[src/rtl/imem_loader_if.sv]
// Byte-stream, load-control and instruction-memory write signals of the IMEM loader.
// master = host/debug side, slave = loader.
interface imem_loader_if #(
  parameter int ADDR_W = 10
);
  logic              load_start;
  logic [ADDR_W-1:0] load_base;
  logic [ADDR_W:0]   load_words;
  logic              byte_valid;
  logic [7:0]        byte_data;
  logic              byte_ready;
  logic              im_we;
  logic [ADDR_W-1:0] im_waddr;
  logic [31:0]       im_wdata;
  logic              cpu_hold;
  logic              load_busy;
  logic              load_done;
  logic              load_err;

  modport master (
    output load_start, load_base, load_words, byte_valid, byte_data,
    input  byte_ready, im_we, im_waddr, im_wdata, cpu_hold, load_busy, load_done, load_err
  );

  modport slave (
    input  load_start, load_base, load_words, byte_valid, byte_data,
    output byte_ready, im_we, im_waddr, im_wdata, cpu_hold, load_busy, load_done, load_err
  );
endinterface

[src/rtl/imem_loader_ctrl.sv]
// Packs a little-endian byte stream into 32-bit words and writes them to instruction memory
// while holding the CPU. Define IMEM_LOADER_CHECKSUM_EN to verify a trailing 32-bit sum.
module imem_loader_ctrl #(
  parameter int ADDR_W = 10,
  parameter int DEPTH  = 1024
) (
  input logic          clk,
  input logic          rst_n,
  imem_loader_if.slave bus
);
  typedef enum logic [2:0] {IDLE, RECV, WRITE, CHK, DONE} state_t;
  localparam logic [ADDR_W+1:0] DEPTH_L = (ADDR_W+2)'(DEPTH);

  state_t            state, next_state;
  logic [ADDR_W-1:0] addr;
  logic [ADDR_W:0]   words_q, wcnt;
  logic [1:0]        bcnt;
  logic [31:0]       word;
  logic              cpu_hold, load_err;
  logic              byte_ready, im_we, load_busy, load_done;
  logic [ADDR_W-1:0] im_waddr;
  logic [31:0]       im_wdata;
  logic [ADDR_W+1:0] end_addr;
  logic              bad_len, start_acc, byte_fire, last_byte, last_word;
`ifdef IMEM_LOADER_CHECKSUM_EN
  logic [31:0]       sum;
  logic              chk_ok;
`endif

  // Range check is done once at start so the write address can never wrap.
  assign end_addr  = {2'b00, bus.load_base} + {1'b0, bus.load_words};
  assign bad_len   = (bus.load_words == '0) || ({1'b0, bus.load_words} > DEPTH_L) ||
                     (end_addr > DEPTH_L);
  assign start_acc = (state == IDLE) && bus.load_start;
  assign byte_fire = bus.byte_valid && byte_ready;
  assign last_byte = byte_fire && (bcnt == 2'd3);
  assign last_word = (wcnt + (ADDR_W+1)'(1)) == words_q;
`ifdef IMEM_LOADER_CHECKSUM_EN
  assign chk_ok    = ({bus.byte_data, word[31:8]} == sum);
`endif

  always_ff @(posedge clk or negedge rst_n) begin
    if (!rst_n) state <= IDLE;
    else        state <= next_state;
  end

  always_comb begin
    next_state = state;
    case (state)
      IDLE:  if (start_acc && !bad_len) next_state = RECV;
      RECV:  if (last_byte) next_state = WRITE;
`ifdef IMEM_LOADER_CHECKSUM_EN
      WRITE: next_state = last_word ? CHK : RECV;
      CHK:   if (last_byte) next_state = chk_ok ? DONE : IDLE;
`else
      WRITE: next_state = last_word ? DONE : RECV;
`endif
      DONE:  next_state = IDLE;
      default: next_state = IDLE;
    endcase
  end

  always_comb begin
    byte_ready = 1'b0;
    im_we      = 1'b0;
    im_waddr   = '0;
    im_wdata   = '0;
    load_busy  = 1'b0;
    load_done  = 1'b0;
    case (state)
      RECV:  begin byte_ready = 1'b1; load_busy = 1'b1; end
      WRITE: begin im_we = 1'b1; im_waddr = addr; im_wdata = word; load_busy = 1'b1; end
      CHK:   begin byte_ready = 1'b1; load_busy = 1'b1; end
      DONE:  load_done = 1'b1;
      default: ;
    endcase
  end

  always_ff @(posedge clk or negedge rst_n) begin
    if (!rst_n) begin
      addr     <= '0;
      words_q  <= '0;
      wcnt     <= '0;
      bcnt     <= '0;
      load_err <= 1'b0;
      cpu_hold <= 1'b0;
    end else begin
      cpu_hold <= (next_state == RECV) || (next_state == WRITE) || (next_state == CHK);
      if (start_acc) begin
        addr     <= bus.load_base;
        words_q  <= bus.load_words;
        wcnt     <= '0;
        bcnt     <= '0;
        load_err <= bad_len;
      end else if (state == WRITE) begin
        addr <= addr + ADDR_W'(1);
        wcnt <= wcnt + (ADDR_W+1)'(1);
        bcnt <= '0;
      end else if (byte_fire) begin
        bcnt <= bcnt + 2'd1;
      end
`ifdef IMEM_LOADER_CHECKSUM_EN
      if (state == CHK && last_byte && !chk_ok) load_err <= 1'b1;
`endif
    end
  end

  // Datapath: shift-in packing puts the first byte of a word in [7:0] after four shifts.
  always_ff @(posedge clk) begin
    if (byte_fire) word <= {bus.byte_data, word[31:8]};
`ifdef IMEM_LOADER_CHECKSUM_EN
    if (start_acc)            sum <= '0;
    else if (state == WRITE)  sum <= sum + word;
`endif
  end

  assign bus.byte_ready = byte_ready;
  assign bus.im_we      = im_we;
  assign bus.im_waddr   = im_waddr;
  assign bus.im_wdata   = im_wdata;
  assign bus.cpu_hold   = cpu_hold;
  assign bus.load_busy  = load_busy;
  assign bus.load_done  = load_done;
  assign bus.load_err   = load_err;
endmodule

[src/flat_wrapper.sv]
// flat-port wrapper written by rule: the top's interface ports become plain ports
module imem_loader_ctrl_flat 
#(
  parameter int ADDR_W = 10,
  parameter int DEPTH  = 1024
)
  (clk, rst_n, bus_load_start, bus_load_base, bus_load_words, bus_byte_valid, bus_byte_data, bus_byte_ready, bus_im_we, bus_im_waddr, bus_im_wdata, bus_cpu_hold, bus_load_busy, bus_load_done, bus_load_err);
  imem_loader_if #(.ADDR_W(ADDR_W)) bus_i ();
  input logic clk;
  input logic rst_n;
  input wire logic [$bits(bus_i.load_start)-1:0] bus_load_start;
  input wire logic [$bits(bus_i.load_base)-1:0] bus_load_base;
  input wire logic [$bits(bus_i.load_words)-1:0] bus_load_words;
  input wire logic [$bits(bus_i.byte_valid)-1:0] bus_byte_valid;
  input wire logic [$bits(bus_i.byte_data)-1:0] bus_byte_data;
  output wire logic [$bits(bus_i.byte_ready)-1:0] bus_byte_ready;
  output wire logic [$bits(bus_i.im_we)-1:0] bus_im_we;
  output wire logic [$bits(bus_i.im_waddr)-1:0] bus_im_waddr;
  output wire logic [$bits(bus_i.im_wdata)-1:0] bus_im_wdata;
  output wire logic [$bits(bus_i.cpu_hold)-1:0] bus_cpu_hold;
  output wire logic [$bits(bus_i.load_busy)-1:0] bus_load_busy;
  output wire logic [$bits(bus_i.load_done)-1:0] bus_load_done;
  output wire logic [$bits(bus_i.load_err)-1:0] bus_load_err;
  assign bus_i.load_start = bus_load_start;
  assign bus_i.load_base = bus_load_base;
  assign bus_i.load_words = bus_load_words;
  assign bus_i.byte_valid = bus_byte_valid;
  assign bus_i.byte_data = bus_byte_data;
  assign bus_byte_ready = bus_i.byte_ready;
  assign bus_im_we = bus_i.im_we;
  assign bus_im_waddr = bus_i.im_waddr;
  assign bus_im_wdata = bus_i.im_wdata;
  assign bus_cpu_hold = bus_i.cpu_hold;
  assign bus_load_busy = bus_i.load_busy;
  assign bus_load_done = bus_i.load_done;
  assign bus_load_err = bus_i.load_err;
  imem_loader_ctrl #(.ADDR_W(ADDR_W), .DEPTH(DEPTH)) u_core (.clk(clk), .rst_n(rst_n), .bus(bus_i));
endmodule
[config.mk]
export PLATFORM = ihp-sg13g2
export DESIGN_NAME = imem_loader_ctrl_flat
export DESIGN_NICKNAME = d
export VERILOG_FILES = /design/src/rtl/imem_loader_if.sv /design/src/rtl/imem_loader_ctrl.sv /design/src/flat_wrapper.sv
export SDC_FILE = /design/constraint.sdc
export NUM_CORES = 1
export LEC_CHECK = 0
export ABC_AREA = 1
export BUFFER_PORTS_ARGS = -buffer_cell sg13g2_buf_4
export CORE_ASPECT_RATIO = 1.2
export CORE_MARGIN = 20
export CORE_UTILIZATION = 61
export CTS_BUF_LIST = sg13g2_buf_4 sg13g2_buf_8
export DETAILED_ROUTE_END_ITERATION = 10
export GPL_TIMING_DRIVEN = 0
export HOLD_SLACK_MARGIN = 0.15
export PLACE_DENSITY = 0.89
export SLEW_MARGIN = 20
export SYNTH_ARGS = -nofsm -noshare
export SYNTH_HDL_FRONTEND = slang
export SYNTH_SLANG_ARGS = --single-unit
[constraint.sdc]
create_clock -name clk -period 4.4 [get_ports clk]
set_input_delay 0.66 -clock clk [delete_from_list [all_inputs] [get_ports clk]]
set_output_delay 0.66 -clock clk [all_outputs]
set_load 0.01 [all_outputs]
* Yosys cells after proc, flatten, opt, wreduce, memory -nomap -nowiden
Cells that the tools add are included.
Storage, ports and cells: bits in registers 71, logic and storage cells 55, output and inout port bits 48, bits of input ports 33
Operators by class: multiplexer cells 17, reduce and logical (&&, ||, !) cells 15, magnitude comparators 2, equal/unequal tests 9, $add $sub $neg 4
Operators by type and width (number):
- two-way mux 32 bit | 1
- two-way mux 10 bit | 3
- two-way mux 11 bit | 2
- adder 10 x 11 -> 12 bit | 1
- == test 3 x 2 -> 1 bit, second input constant | 4
- > comparator 12 x 11 -> 1 bit, second input constant | 1
- adder 11 x 1 -> 11 bit, second input constant | 1
- == test 11 bit | 1
- > comparator 11 bit, second input constant | 1
- zero test 11 bit | 1
- adder 10 x 1 -> 10 bit, second input constant | 1
- two-way mux 3 bit | 3
- case mux 3 bit (3 select lines) | 1
- == test 3 x 1 -> 1 bit, second input constant | 2
- two-way mux 2 bit | 3
- logical AND 1 bit | 4
- logical OR 1 bit | 4
- two-way mux 1 bit | 4
- == test 3 bit, second input constant | 1
- zero test 3 bit | 1
- nonzero test 3 bit | 1
- OR reduction 3 bit | 1
- adder 2 x 1 -> 2 bit, second input constant | 1
- == test 2 bit, second input constant | 1
- other kinds (3) | 3

* Longest topological paths before layout
word-level depth 10, depth in mapped cells 18, mapped depth without buffers 18

* Least setup slack after synthesis
Ideal clock, no wire load.
path kind input-to-reg, from input bus_load_base[0], to register u_core.cpu_hold, in the netlist u_core.bus.cpu_hold, path slack 2.593 ns, cell stages on the path 18, required time 4.274 ns, data arrival time 1.681 ns, buffers on the path 0, setup time 0.126 ns, cell sequence nand2_1 > o21ai_1 > nand2_1 > nand3_1 > nand2_1 > nand2_1 > nand2_1 > nand2_1 > nand2_1 > nand2_1 > nand2_1 > nand2_1 > nand2_1 > nor2b_1 > nand2_1 > nand2_1 > nand2_1 > nand3_1
Between the ends: cells in the longest elaborated chain, start to end 10, elaborated cells on any way between the ends 12, those cells by class add/sub (1); order compare (1); eq/ne (3); mux (2); reduce/logical (5)
RTL lines:
- from (decl) | line flat_wrapper.sv:12 | input wire logic [$bits(bus_i.load_base)-1:0] bus_load_base;
- adder 10 x 11 -> 12 bit (*) | line imem_loader_ctrl.sv:31 | assign end_addr = {2'b00, bus.load_base} + {1'b0, bus.load_words};
- > comparator 12 x 11 -> 1 bit (*) | line imem_loader_ctrl.sv:33 | (end_addr > DEPTH_L);
- logical OR 1 bit (*) | line imem_loader_ctrl.sv:32 | assign bad_len = (bus.load_words == '0) || ({1'b0, bus.load_words} > DEPTH_L) ||
- zero test 1 bit (*) | line imem_loader_ctrl.sv:50 | IDLE: if (start_acc && !bad_len) next_state = RECV;
- logical AND 1 bit (*) | line imem_loader_ctrl.sv:50
- two-way mux 3 bit (*) | line imem_loader_ctrl.sv:50
- case mux 3 bit (3 select lines) (*) | line imem_loader_ctrl.sv:49 | case (state)
- == test 3 x 1 -> 1 bit / == test 3 x 2 -> 1 bit (equally long branches) | line imem_loader_ctrl.sv:88 | cpu_hold <= (next_state == RECV) || (next_state == WRITE) || (next_state == CHK);
- logical OR 1 bit | line imem_loader_ctrl.sv:88
- logical OR 1 bit (*) | line imem_loader_ctrl.sv:88
- to (signal assigned) | line imem_loader_ctrl.sv:88
- to (decl) | line imem_loader_ctrl.sv:19 | logic cpu_hold, load_err;
Mark *: on every way between the ends. The rest lies on a longest branch, timed or not. A chain may end at the register's enable or synchronous reset.

* Worst setup path after layout
from register u_core.state[2], to output bus_im_waddr[5]
Between the ends: cells in the longest elaborated chain, start to end 2
RTL lines:
- from (decl) | line imem_loader_ctrl.sv:14 | state_t state, next_state;
- from (signal assigned) | line imem_loader_ctrl.sv:44 | else state <= next_state;
- == test 3 x 2 -> 1 bit | line imem_loader_ctrl.sv:70 | case (state)
- two-way mux 10 bit | line imem_loader_ctrl.sv:70
- to (decl) | line flat_wrapper.sv:18 | output wire logic [$bits(bus_i.im_waddr)-1:0] bus_im_waddr;
No other way between the ends.

==> impl_metrics.yaml <==
floorplanning:
  rows: 30
  io_pins: 81
  dieHeight_um: 156
  die_area_um2: 21400
  die_w_um: 137
  taps: 0
  start_util_pct: 62.9
  core_area_um2: 10900
critical_path:
  end_kind: "primary output"
  path_cells: "inv_1 > nand3_1 > buf_1 > buf_1 > buf_1 > buf_1 > buf_1 > nor2_1 > buf_4"
  crit_slowest_cell: "dfrbpq_1"
  cp.arrival_ns: 1.71
  endpoint: "bus_im_waddr[5]"
  critPathLaunchType: "register"
  cp.depth: 9
  timing.critical_path.buf_inv: 7
  worstReg2RegEnd: "u_core.bus.cpu_hold"
  path_max_fanout: 8
  cp-startpoint: "u_core.state[2]"
  critPathMaxStageDelay_ns: 0.22
  reg2reg_depth: 12
  cp_common_cell: "buf_1"
  cp.required_ns: 3.74
  r2r_slack_ns: 2.44
  setup.worst_path.class: "reg -> out"
  cp_top_family: "buffers and inverters"
  reg2reg_from: "u_core.wcnt[0]"
cells_and_area:
  syn_to_final_growth_pct: 29.2
  diodes: 0
  layout.nets: 657
  fillers: 427
  regArea_um2: 3480
  utilization_pct: 81.2
  fin_area_um2: 8890
  drive_gt1_share_pct: 16.3
  final-instance-count-excl-fill: 631
  multiInputGateArea_um2: 2920
detailed_routing:
  drc_errors: 0
  firstDrtPassIters: 4
  wl_metal4_mm: 1.46
  drtIter0Drc: 246
  wl_metal2_mm: 8.37
  vias: 3678
  viasPerCell: 5.83
  wl_metal3_mm: 5.29
  detail-route-antenna-nets: 0
  wl_mm: 15.1
  wl_per_cell_um: 24.0
sta:
  final_hold_viol_count: 0
  drv_fanout: 1
  setup_tns_ns: 0
  finClkSkew_ns: 0.00306
  fin_crit_sh_pct: 53.9
  rsz0062_at_grt: "false"
  holdWs_ns: 0.291
  worst_slew_pin_slew_ns: 0.249
  setup_viol: 0
  slew-limit-headroom_pct: 90.1
  fmax_ghz: 0.422
  layout_setup_ws_ns: 2.03
  period_needed_ns: 2.37
  drv_slew: 0
place:
  preCtsSetupSlack_ns: 2.24
  gp_congestion: 0.545
  hpwl_mm: 12.2
  dpl.cell_count: 605
  portBuffers: 80
  dpl_cell_area_um2: 8440
run_status:
  violations: "fanout limit"
  run_status: "finished with violations"
cts:
  clkLatencyLatePin_ns: 0.33
  root_buffer: "buf_4"
  ctsResizeCount: 0
  cts_buffers: 17
  clk_pin_slew_ns: 0.03
  cts_buffer_depth: 2
  hold_buffers: 0
  cts-htree-levels: 4
  cts_setup_buffers: 0
  cts_tree: "built"
  clkSinkCount: 71
global_routing:
  antenna_found_initial: 0
  grt_usage_pct: 9.98
  grt_pass1_wl_mm: 23.5
  grt_pass1_vias: 3508
  gr-total-overflow: 0
  grt_max_degree: 17
min_path:
  hp-class: "reg -> reg"
synthesis:
  synth-simple-area-share_pct: 23.7
  synth_seq_cells: 71
  synth_comb_area_leader: "simple AND/OR/NAND/NOR gates"
  yosys.cell_count.top_type: "nand2_1"
  muxShareOfSynthArea_pct: 1.85
  synthXorXnorAreaFrac_pct: 6.75
  yosys.area.top_type: "dfrbpq_1"
  yosysWarnings: 1
  ys.flop_type: "dfrbpq_1"
  synth_area_um2: 6880
  synth_cells: 469
  synth.distinct_cells: 24
  synth_common_cells: "85 x nand2_1, 71 x dfrbpq_1, 66 x nor2_1"
  yosys.area.top_type_share_pct: 50.6
  synthTopCellsByArea: "dfrbpq_1 51%, nand2_1 9.0%, nor2_1 7.0%, o21ai_1 6.2%, inv_1 4.5%"
  yosysSeqAreaShare_pct: 50.6
  syn_area_per_cell_um2: 14.7
  synth-compound-area-share_pct: 10.1
power_and_ir_drop:
  leakage_nw: 200
  peakVddDrop_v: 0.00323
  powerDensity_nw_per_um2: 257
  power.total_mw: 2.28
job:
  cap_violations: 0
==> sequential cells by signal, summed over array words and instances, names as in the netlist <==
name and count:
u_core.bus.load_err 1, u_core.bcnt 2, u_core.bus.cpu_hold 1, u_core.word 32
u_core.wcnt 11, u_core.addr 10, u_core.words_q 11, u_core.state 3
==> worst min-delay path by stage <==
stage,endpoint,slack (ns),from,cells after the start
floorplan,u_core.word[0],0.27,u_core.word[0],2
global placement,u_core.word[6],0.27,u_core.word[6],2
detailed placement,u_core.word[11],0.28,u_core.word[11],2
CTS,u_core.word[11],0.29,u_core.word[11],2
global route,u_core.word[7],0.31,u_core.word[7],2
finish,u_core.word[11],0.29,u_core.word[11],2
==> cell usage in the layout, fill, tap and decap left out, types with 15 or more instances in the layout <==
cell      instances
buf_8            17
dfrbpq_1         71
xnor2_1          18
buf_4            81
o21ai_1          47
nand2_1          85
nor2_1           66
buf_1            43
nor2b_1          16
tiehi            32
a21oi_1          16
inv_1            66
nand3_1          15
==> metal layers <==
metal / GRT usage (%) / up-vias / part of all wire (%)
Metal1: - / 1838 / -
Metal2: 29.1 / 1640 / 55
Metal3: 12.4 / 200 / 35
Metal4: 1.19 / 0 / 9.6
Metal5: 0 / - / 0
==> area by class of cell <==
type                    instances  area share, %
repair buffers                105           15.1
flip-flops and latches         71           39.1
tie cells                      32           2.61
clock buffers                  17           4.41
clock inverters                 9          0.551
inverters                      58           3.57
multi-input cells             320           32.9
plain buffers                  19           1.74
==> power breakdown <==
| part | total [mW] | switching [mW] | internal [mW] |
|---|---|---|---|
| Combinational | 0.515 | 0.287 | 0.228 |
| Clock | 0.457 | 0.177 | 0.280 |
| Sequential | 1.31 | 0.0892 | 1.22 |
| Total | 2.28 | 0.554 | 1.73 |
==> worst min-delay path: stages (launching register included) <==
cell and delay, ns:
dfrbpq_1 0.18, nand2_1 0.04, o21ai_1 0.04
==> logic make-up (layout without fill, tap and decap cells) <==
group / Yosys count / after routing
muxes: 7 / 7
DFF: 71 / 71
other: 1 / 32
xor gates and xnor gates: 32 / 32
AOI/OAI and AO/OA: 74 / 74
and+or+nand+nor: 207 / 207
buffers and inverters: 77 / 208
(Power assumes the default switching activity.)
